[config.mk]
export PLATFORM = asap7
export DESIGN_NAME = uart_tx
export DESIGN_NICKNAME = d
export VERILOG_FILES = /design/src/rtl/uart_tx.sv
export SDC_FILE = /design/constraint.sdc
export NUM_CORES = 1
export LEC_CHECK = 0
export BUFFER_PORTS_ARGS = -buffer_cell BUFx2_ASAP7_75t_R
export CORE_MARGIN = 3
export CORE_UTILIZATION = 40
export CORNER = BC
export CTS_BUF_LIST = BUFx8_ASAP7_75t_R BUFx16f_ASAP7_75t_R
export DETAILED_ROUTE_END_ITERATION = 8
export SYNTH_ARGS = -nofsm -noshare
export SYNTH_HDL_FRONTEND = slang
export SYNTH_SLANG_ARGS = --single-unit
[constraint.sdc]
# times in ps, capacitances in fF
create_clock -name clk -period 279 [get_ports clk]
set_input_delay 13.95 -clock clk [delete_from_list [all_inputs] [get_ports clk]]
set_output_delay 13.95 -clock clk [all_outputs]
set_load 1 [all_outputs]
[src/rtl/uart_tx.sv]
// uart_tx: 8N1 serial transmitter fed by a small circular byte FIFO.
// TX is taken straight from bit 0 of the frame shift register, which idles all-ones.
module uart_tx #(
  parameter int BAUD  = 2604,
  parameter int DEPTH = 4
) (
  input  logic       clk,
  input  logic       rst_n,
  input  logic       trmt,
  input  logic [7:0] tx_data,
  output logic       TX,
  output logic       tx_done,
  output logic       busy,
  output logic       full,
  output logic       empty
);

  localparam int                PTR_W     = $clog2(DEPTH);
  localparam int                CNT_W     = PTR_W + 1;
  localparam int                BAUD_W    = (BAUD > 1) ? $clog2(BAUD) : 1;
  localparam logic [BAUD_W-1:0] BAUD_LAST = BAUD_W'(BAUD - 1);
  localparam logic [3:0]        LAST_BIT  = 4'd9;
  localparam logic [0:0]        IDLE      = 1'b0;
  localparam logic [0:0]        TRANSMIT  = 1'b1;

  logic [0:0]        state_q, state_d;
  logic [9:0]        shift_q, shift_d;
  logic [BAUD_W-1:0] baud_q, baud_d;
  logic [3:0]        bit_q, bit_d;
  logic              done_q, done_d;
  logic [7:0]        mem_q [DEPTH];
  logic [PTR_W-1:0]  wr_ptr_q, wr_ptr_d;
  logic [PTR_W-1:0]  rd_ptr_q, rd_ptr_d;
  logic [CNT_W-1:0]  count_q, count_d;
  logic              full_q, empty_q;
  logic              push_s, pop_s;

  // full is the registered flag, so a push coinciding with a pop while full is dropped
  assign push_s = trmt & ~full_q;
  assign pop_s  = (state_q == IDLE) & ~empty_q;

  always_comb begin
    wr_ptr_d = wr_ptr_q;
    rd_ptr_d = rd_ptr_q;
    count_d  = count_q;
    if (push_s) begin
      wr_ptr_d = wr_ptr_q + PTR_W'(1);
    end else begin
      wr_ptr_d = wr_ptr_q;
    end
    if (pop_s) begin
      rd_ptr_d = rd_ptr_q + PTR_W'(1);
    end else begin
      rd_ptr_d = rd_ptr_q;
    end
    case ({push_s, pop_s})
      2'b10:   count_d = count_q + CNT_W'(1);
      2'b01:   count_d = count_q - CNT_W'(1);
      default: count_d = count_q;
    endcase
  end

  always_comb begin
    state_d = state_q;
    shift_d = shift_q;
    baud_d  = baud_q;
    bit_d   = bit_q;
    done_d  = 1'b0;
    case (state_q)
      IDLE: begin
        if (!empty_q) begin
          state_d = TRANSMIT;
          shift_d = {1'b1, mem_q[rd_ptr_q], 1'b0};
          baud_d  = {BAUD_W{1'b0}};
          bit_d   = 4'd0;
        end else begin
          shift_d = 10'h3FF;
        end
      end
      TRANSMIT: begin
        if (baud_q == BAUD_LAST) begin
          baud_d = {BAUD_W{1'b0}};
          if (bit_q == LAST_BIT) begin
            state_d = IDLE;
            shift_d = 10'h3FF;
            done_d  = 1'b1;
          end else begin
            bit_d   = bit_q + 4'd1;
            shift_d = {1'b1, shift_q[9:1]};
          end
        end else begin
          baud_d = baud_q + BAUD_W'(1);
        end
      end
      default: begin
        state_d = IDLE;
        shift_d = 10'h3FF;
      end
    endcase
  end

  always_ff @(posedge clk or negedge rst_n) begin
    if (!rst_n) begin
      state_q  <= IDLE;
      shift_q  <= 10'h3FF;
      baud_q   <= {BAUD_W{1'b0}};
      bit_q    <= 4'd0;
      done_q   <= 1'b0;
      wr_ptr_q <= {PTR_W{1'b0}};
      rd_ptr_q <= {PTR_W{1'b0}};
      count_q  <= {CNT_W{1'b0}};
      full_q   <= 1'b0;
      empty_q  <= 1'b1;
      for (int i = 0; i < DEPTH; i++) begin
        mem_q[i] <= 8'h00;
      end
    end else begin
      state_q  <= state_d;
      shift_q  <= shift_d;
      baud_q   <= baud_d;
      bit_q    <= bit_d;
      done_q   <= done_d;
      wr_ptr_q <= wr_ptr_d;
      rd_ptr_q <= rd_ptr_d;
      count_q  <= count_d;
      full_q   <= (count_d == CNT_W'(DEPTH));
      empty_q  <= (count_d == {CNT_W{1'b0}});
      if (push_s) begin
        mem_q[wr_ptr_q] <= tx_data;
      end
    end
  end

  assign TX      = shift_q[0];
  assign tx_done = done_q;
  assign busy    = (state_q == TRANSMIT);
  assign full    = full_q;
  assign empty   = empty_q;

endmodule

==> flow_summary.toml, run 1 <==
[outcome]
status = "finished, final reports clean"

[routing]
vias = 3365
ant_nets = 0
dr.pass1.iters = 3
drcViolationCount = 0
wirelength_um = 950
wl_per_cell_um = 1.81
initialDrtViolationCount = 77
viasPerCell = 6.41

[logic_synthesis]
netlist_area_um2 = 51.4
seq_area_frac_synth = 0.502
yosysWarnings = 1
synth_ff_type = "DFFASRHQNx1"
ys_ff_latch = 68
synth_area_per_cell_um2 = 0.147
post_synth_num_cell_types = 34
synthArstFlopShare = 1.00
syn-instance-count = 350

[placed_design]
dpl_worst_slack_ps = 63.3
portBuffers = 15
place_congestion = 0.528
post-dp-hpwl_um = 641

[floorplan]
initial_utilization = 0.411
fp.dieH_um = 17.3
dieArea_um2 = 300
ios = 16
core_area_um2 = 125
die_x_um = 17.3
rows = 41

[setup_path]
r2r_cells = 5
path_max_fanout = 11
rrSetupSlack_ps = 59
cp-start-kind = "flip-flop"
crit_type = "flip-flop to flip-flop"
cp.required_ps = 305
worstPathArrival_ps = 246
critPathCaptureType = "flip-flop"

[timing]
fin_skew_ps = 2.38
rsz0062_at_grt = "false"
fin_crit_sh = 0.787
hold_viol = 0
whs_ps = 0.902
max_slew_margin = 0.586
period_needed_ps = 220
setup-violations-final = 0
slew_violations = 0
fmax_ghz = 4.55
worst_pin_slew_ps = 133
setup_tns_ps = 0
layout_setup_ws_ps = 59.4

[power]
ir_drop_v = 0.00702
power_density_mw_per_mm2 = 21200
power.leakage_nw = 29.2
finalPower_w = 0.00126

[clocking]
insertion_delay_ps = 41
htree_levels = 3
cts_tree = "built"
cts_num_sinks = 68
cts_buffer_depth = 2
root_buffer = "BUFx8"
cts_made_buffers = 9
clk_pin_slew_ps = 13

[worst_hold_path]
hold_class = "input pin to flip-flop"
min_path_cells = 3

[global_routing]
track_usage = 0.0393
overflow = 0
grt_first_pass_wirelength_um = 1540
first_global_vias = 3087
grt_start_max_net_pins = 36

[finish]
antennaDiodeCount = 0
num-nets-final = 449
drive_above_1_share = 0.223
seq_area_um2 = 25.8
nFillCells = 677
multi_input_area_um2 = 22.1
syn_to_final_growth_pct = 16.1

[job]
max_cap_viol_count = 0
per-stage QoR:
step	instances	utilization	area, um^2
finish	525	0.477	59.6
global route	525	0.477	59.6
CTS	525	0.477	59.6
detailed placement	499	0.454	56.7
global placement	499	0.454	56.7
floorplan	417	-	54.3
layer usage:
metal | global-route usage | up-vias | wire length (um)
M1 | - | 1289 | -
M2 | 0.0874 | 1922 | 395
M3 | 0.0749 | 131 | 461
M4 | 0.0148 | 23 | 64
M5 | 0.0154 | 0 | 28
M6 | 0 | 0 | 0
M7 | 0 | - | 0
kinds of logic after synthesis:
logic type                count (synthesis)  synth area share
DFF                                      68             0.502
other                                     1          0.000852
xor gates and xnor gates                 10            0.0315
buffers and inverters                    63            0.0661
and+or+nand+nor                         114             0.206
AOI/OAI and AO/OA                        94             0.194
power breakdown:
| group | switching (W) | internal [W] |
|---|---|---|
| Sequential | 0.0000893 | 0.000467 |
| Combinational | 0.000175 | 0.000209 |
| Clock | 0.000148 | 0.000173 |
final cells by class:
| class | instances | area share |
|---|---|---|
| Tie cell | 68 | 0.0499 |
| Timing Repair Buffer | 28 | 0.0360 |
| Multi-Input combinational cell | 218 | 0.371 |
| Tap cell | 82 | 0.0401 |
| Clock inverter | 6 | 0.00783 |
| Inverter | 45 | 0.0330 |
| Clock buffer | 10 | 0.0293 |
| Sequential cell | 68 | 0.432 |
layout by cell type (no fill, tap or decap):
master       synthesis  final
DFFASRHQNx1         68     68
TIEHIx1              1     68
INVx1               45     45
AO21x1              39     39
NOR2x1              37     37
NAND2x1             32     32
BUFx2               14     25
OA211x2             16     16
OA21x2              15     15
OAI21x1             12     12
AND3x1              10     10
BUFx8                0     10
AND2x2               6      6
XNOR2x2              6      6
AND4x1               6      6
AO221x1              6      6
OR3x1                5      5
OR5x1                4      4
XOR2x2               3      3
AND5x1               3      3
OR4x1                3      3
INVx3                0      3
OA33x2               2      2
OR4x2                2      2
OR3x4                2      2
BUFx3                3      2
OR2x2                1      1
AOI22x1              1      1
OR3x2                1      1
XNOR2x1              1      1
OAI22x1              1      1
OR2x4                1      1
AOI211x1             1      1
NOR3x1               1      1
AOI21x1              1      1
INVx5                0      1
INVx2                0      1
INVx4                0      1
BUFx6f               1      1
repair_timing:
action | in CTS | in global routing
hold buffers | 10 | 0
endpoints found under the hold margin | 37 | 0
setup buffers | 0 | 0
resized for setup | 0 | 0
state kept, by name, summed over array words and instances, names as in the netlist:
name,count
busy,1
tx_done,1
full,1
mem_q,32
bit_q,4
baud_q,12
shift_q,9
wr_ptr_q,2
rd_ptr_q,2
count_q,3
empty,1
Yosys cell counts (all sizes together), types with 2 or more instances:
cell | n | area share
AND2 | 6 | 0.010
AND3 | 10 | 0.017
AND4 | 6 | 0.012
AND5 | 3 | 0.0068
AO21 | 39 | 0.066
AO221 | 6 | 0.017
BUF | 18 | 0.028
DFFASRHQN | 68 | 0.50
INV | 45 | 0.038
NAND2 | 32 | 0.054
NOR2 | 37 | 0.063
OA21 | 15 | 0.030
OA211 | 16 | 0.036
OA33 | 2 | 0.0057
OAI21 | 12 | 0.027
OR2 | 2 | 0.0040
OR3 | 8 | 0.016
OR4 | 5 | 0.011
OR5 | 4 | 0.0091
XNOR2 | 7 | 0.022
XOR2 | 3 | 0.0094
critical path, cell delays in order, from the launching register on:
cell and delay, ps:
DFFASRHQNx1 68, BUFx3 32, NAND2x1 31, XNOR2x2 32, XNOR2x2 22, AND3x1 18
worst paths after layout:
kind                                  from     endpoint
worst min register to register  shift_q[4]   shift_q[4]
worst max-delay path                  busy         full
min in group asynchronous            rst_n  rd_ptr_q[1]
worst min-delay path            tx_data[1]     mem_q[9]
max in group asynchronous            rst_n    mem_q[23]
worst max register to register        busy         full
Note: power is estimated with default switching activity, not from simulation.
==> run 2, diff against run 1 <==
==> constraint.sdc (replaced) <==
# times in ps, capacitances in fF
create_clock -name clk -period 190 [get_ports clk]
set_input_delay 9.5 -clock clk [delete_from_list [all_inputs] [get_ports clk]]
set_output_delay 9.5 -clock clk [all_outputs]
set_load 1 [all_outputs]
==> run 2 against run 1 <==
Net effect: first-iteration DRC count increased by 3.9%; cell count increased by 6.7%; non-clock buffer count increased by 34; count of clock-buffer cells in the layout unchanged; final area increased by 5.0%; combinational power increased by 52%; sequential share of layout area decreased by 2.1 points; register-to-register slack got worse by 57 ps; maximum frequency increased by 17%; power increased by 47%; hold slack improved by 3.1 ps.
==> flow_summary.toml, run 2 (synthesis results as in run 1) <==
[setup_path]
crit_family = "simple AND/OR/NAND/NOR gates"
cp.required_ps = 218
path_buf_inv = 1
slowest_stage = "DFFASRHQNx1"
worstPathArrival_ps = 216
critPathCaptureType = "flip-flop"
timing.rr.start = "baud_q[9]"
max_stage_delay_ps = 61
crit_chain = "INVx1 -> AND5x1 -> AND5x1 -> XNOR2x2 -> AO21x1"
cp-start-kind = "flip-flop"
path_max_fanout = 7
worstSetupStartpoint = "baud_q[9]"
cpMostUsedCell = "AND5x1"
crit_type = "flip-flop to flip-flop"

[clocking]
cts_tree = "built"
htree_levels = 3
cts_made_buffers = 9
cts_buffer_depth = 2
clk_pin_slew_ps = 12
cts.repair.resized = 0
insertion_delay_ps = 42
cts_num_sinks = 68
root_buffer = "BUFx8"

[power]
p_int_w = 0.00125
finalPower_w = 0.00185
ir_drop_v = 0.0110
switchingPower_w = 0.000599
power.leakage_nw = 32.9
power_density_mw_per_mm2 = 29600
clkPwrFrac = 0.246
pwr-share-comb = 0.314
pwr-share-seq = 0.440
sw_frac_of_total = 0.323

[routing]
wl_m4_um = 84
wirelength_um = 991
vias = 3513
dr.pass1.iters = 4
wl_per_cell_um = 1.77
dr_wl_m3_um = 470
top_layer = "M5"
drt-m2-wl_um = 406
initialDrtViolationCount = 80
drcViolationCount = 0
viasPerCell = 6.27
ant_nets = 0

[outcome]
status = "finished, final reports clean"

[finish]
mostFrequentLayoutCells = "DFFASRHQNx1, TIEHIx1, INVx1"
regMostFlops = "mem_q"
fin_util = 0.501
drive_above_1_share = 0.276
antennaDiodeCount = 0
largest_reg_flops = 32
num-nets-final = 484
syn_to_final_growth_pct = 21.9
top_regs = "mem_q (32), baud_q (12), shift_q (9)"

[timing]
fin_crit_sh = 0.989
fin_skew_ps = 3.95
hold_viol = 0
max_slew_margin = 0.723
setup-violations-final = 0
period_needed_ps = 188
slew_violations = 0
rsz0062_at_grt = "true"
worst_pin_slew_ps = 88.5
fmax_ghz = 5.32

[placed_design]
place_congestion = 0.533
portBuffers = 15
post-dp-hpwl_um = 684

[floorplan]
die_x_um = 17.3
fp.dieH_um = 17.3
rows = 41
initial_utilization = 0.411
dieArea_um2 = 300
core_area_um2 = 125
ios = 16

[global_routing]
grt_first_pass_wirelength_um = 1600
track_usage = 0.0412
first_global_vias = 3245
grt_start_max_net_pins = 32
overflow = 0

[job]
max_cap_viol_count = 0

[worst_hold_path]
hold_class = "input pin to async pin"
run 2: worst paths after layout:
kind	end	slack, ps	cells after the start
setup / recovery	bit_q[3]	2	5
hold / removal	count_q[0]	4	3
setup reg to reg	bit_q[3]	2	5
hold reg to reg	shift_q[4]	38	1
max in group asynchronous	mem_q[14]	131	4
min in group clk	mem_q[24]	7	4
run 2: cell type report:
| cell class | count | area [um^2] |
|---|---|---|
| tap | 82 | 2.39 |
| inverter | 45 | 1.97 |
| tie | 68 | 2.97 |
| fill | 667 | 62.3 |
| sequential | 68 | 25.8 |
| multi-input combinational | 219 | 22.2 |
| clock inverter | 6 | 0.379 |
| timing repair buffer | 62 | 5.10 |
| clock buffer | 10 | 1.75 |
run 2: power by group through the flow:
stage	combinational (W)	clock, W	sequential, W
floorplan	0.000506	0	0.000816
global placement	0.000567	0	0.000824
detailed placement	0.000572	0	0.000828
CTS	0.000584	0.000463	0.000818
global route	0.000615	0.000482	0.000827
finish	0.000582	0.000455	0.000816
run 2: timing repair:
item / CTS / global route
setup buffers: 1 / 1
endpoints found under the setup margin: 7 / 8
hold buffers: 19 / 0
gates cloned: 0 / 1
pin swaps: 0 / 2
endpoints found under the hold margin: 46 / 0
run 2: layer usage:
layer	GRT usage	vias up
M1	-	1361
M2	0.0917	1978
M3	0.0781	153
M4	0.0158	21
M5	0.0163	0
M6	0	0
M7	0	-
run 2: worst min-delay path, cell delays in order:
cell	delay, ps
BUFx2	10
BUFx2	11
BUFx2	36
run 2: per-stage QoR:
step	setup TNS, ps	hold slack (ps)	area [um^2]	instances	worst slack [ps]
after floorplan	0	-16.3	54.4	417	0.00398
after global placement	0	28.5	58.8	522	2.66
after detailed placement	0	28.6	58.8	522	1.70
after CTS	0	3.95	62.4	558	3.04
after global routing	-0.0872	4.15	62.6	560	-0.0872
final	0	4.01	62.6	560	2.18
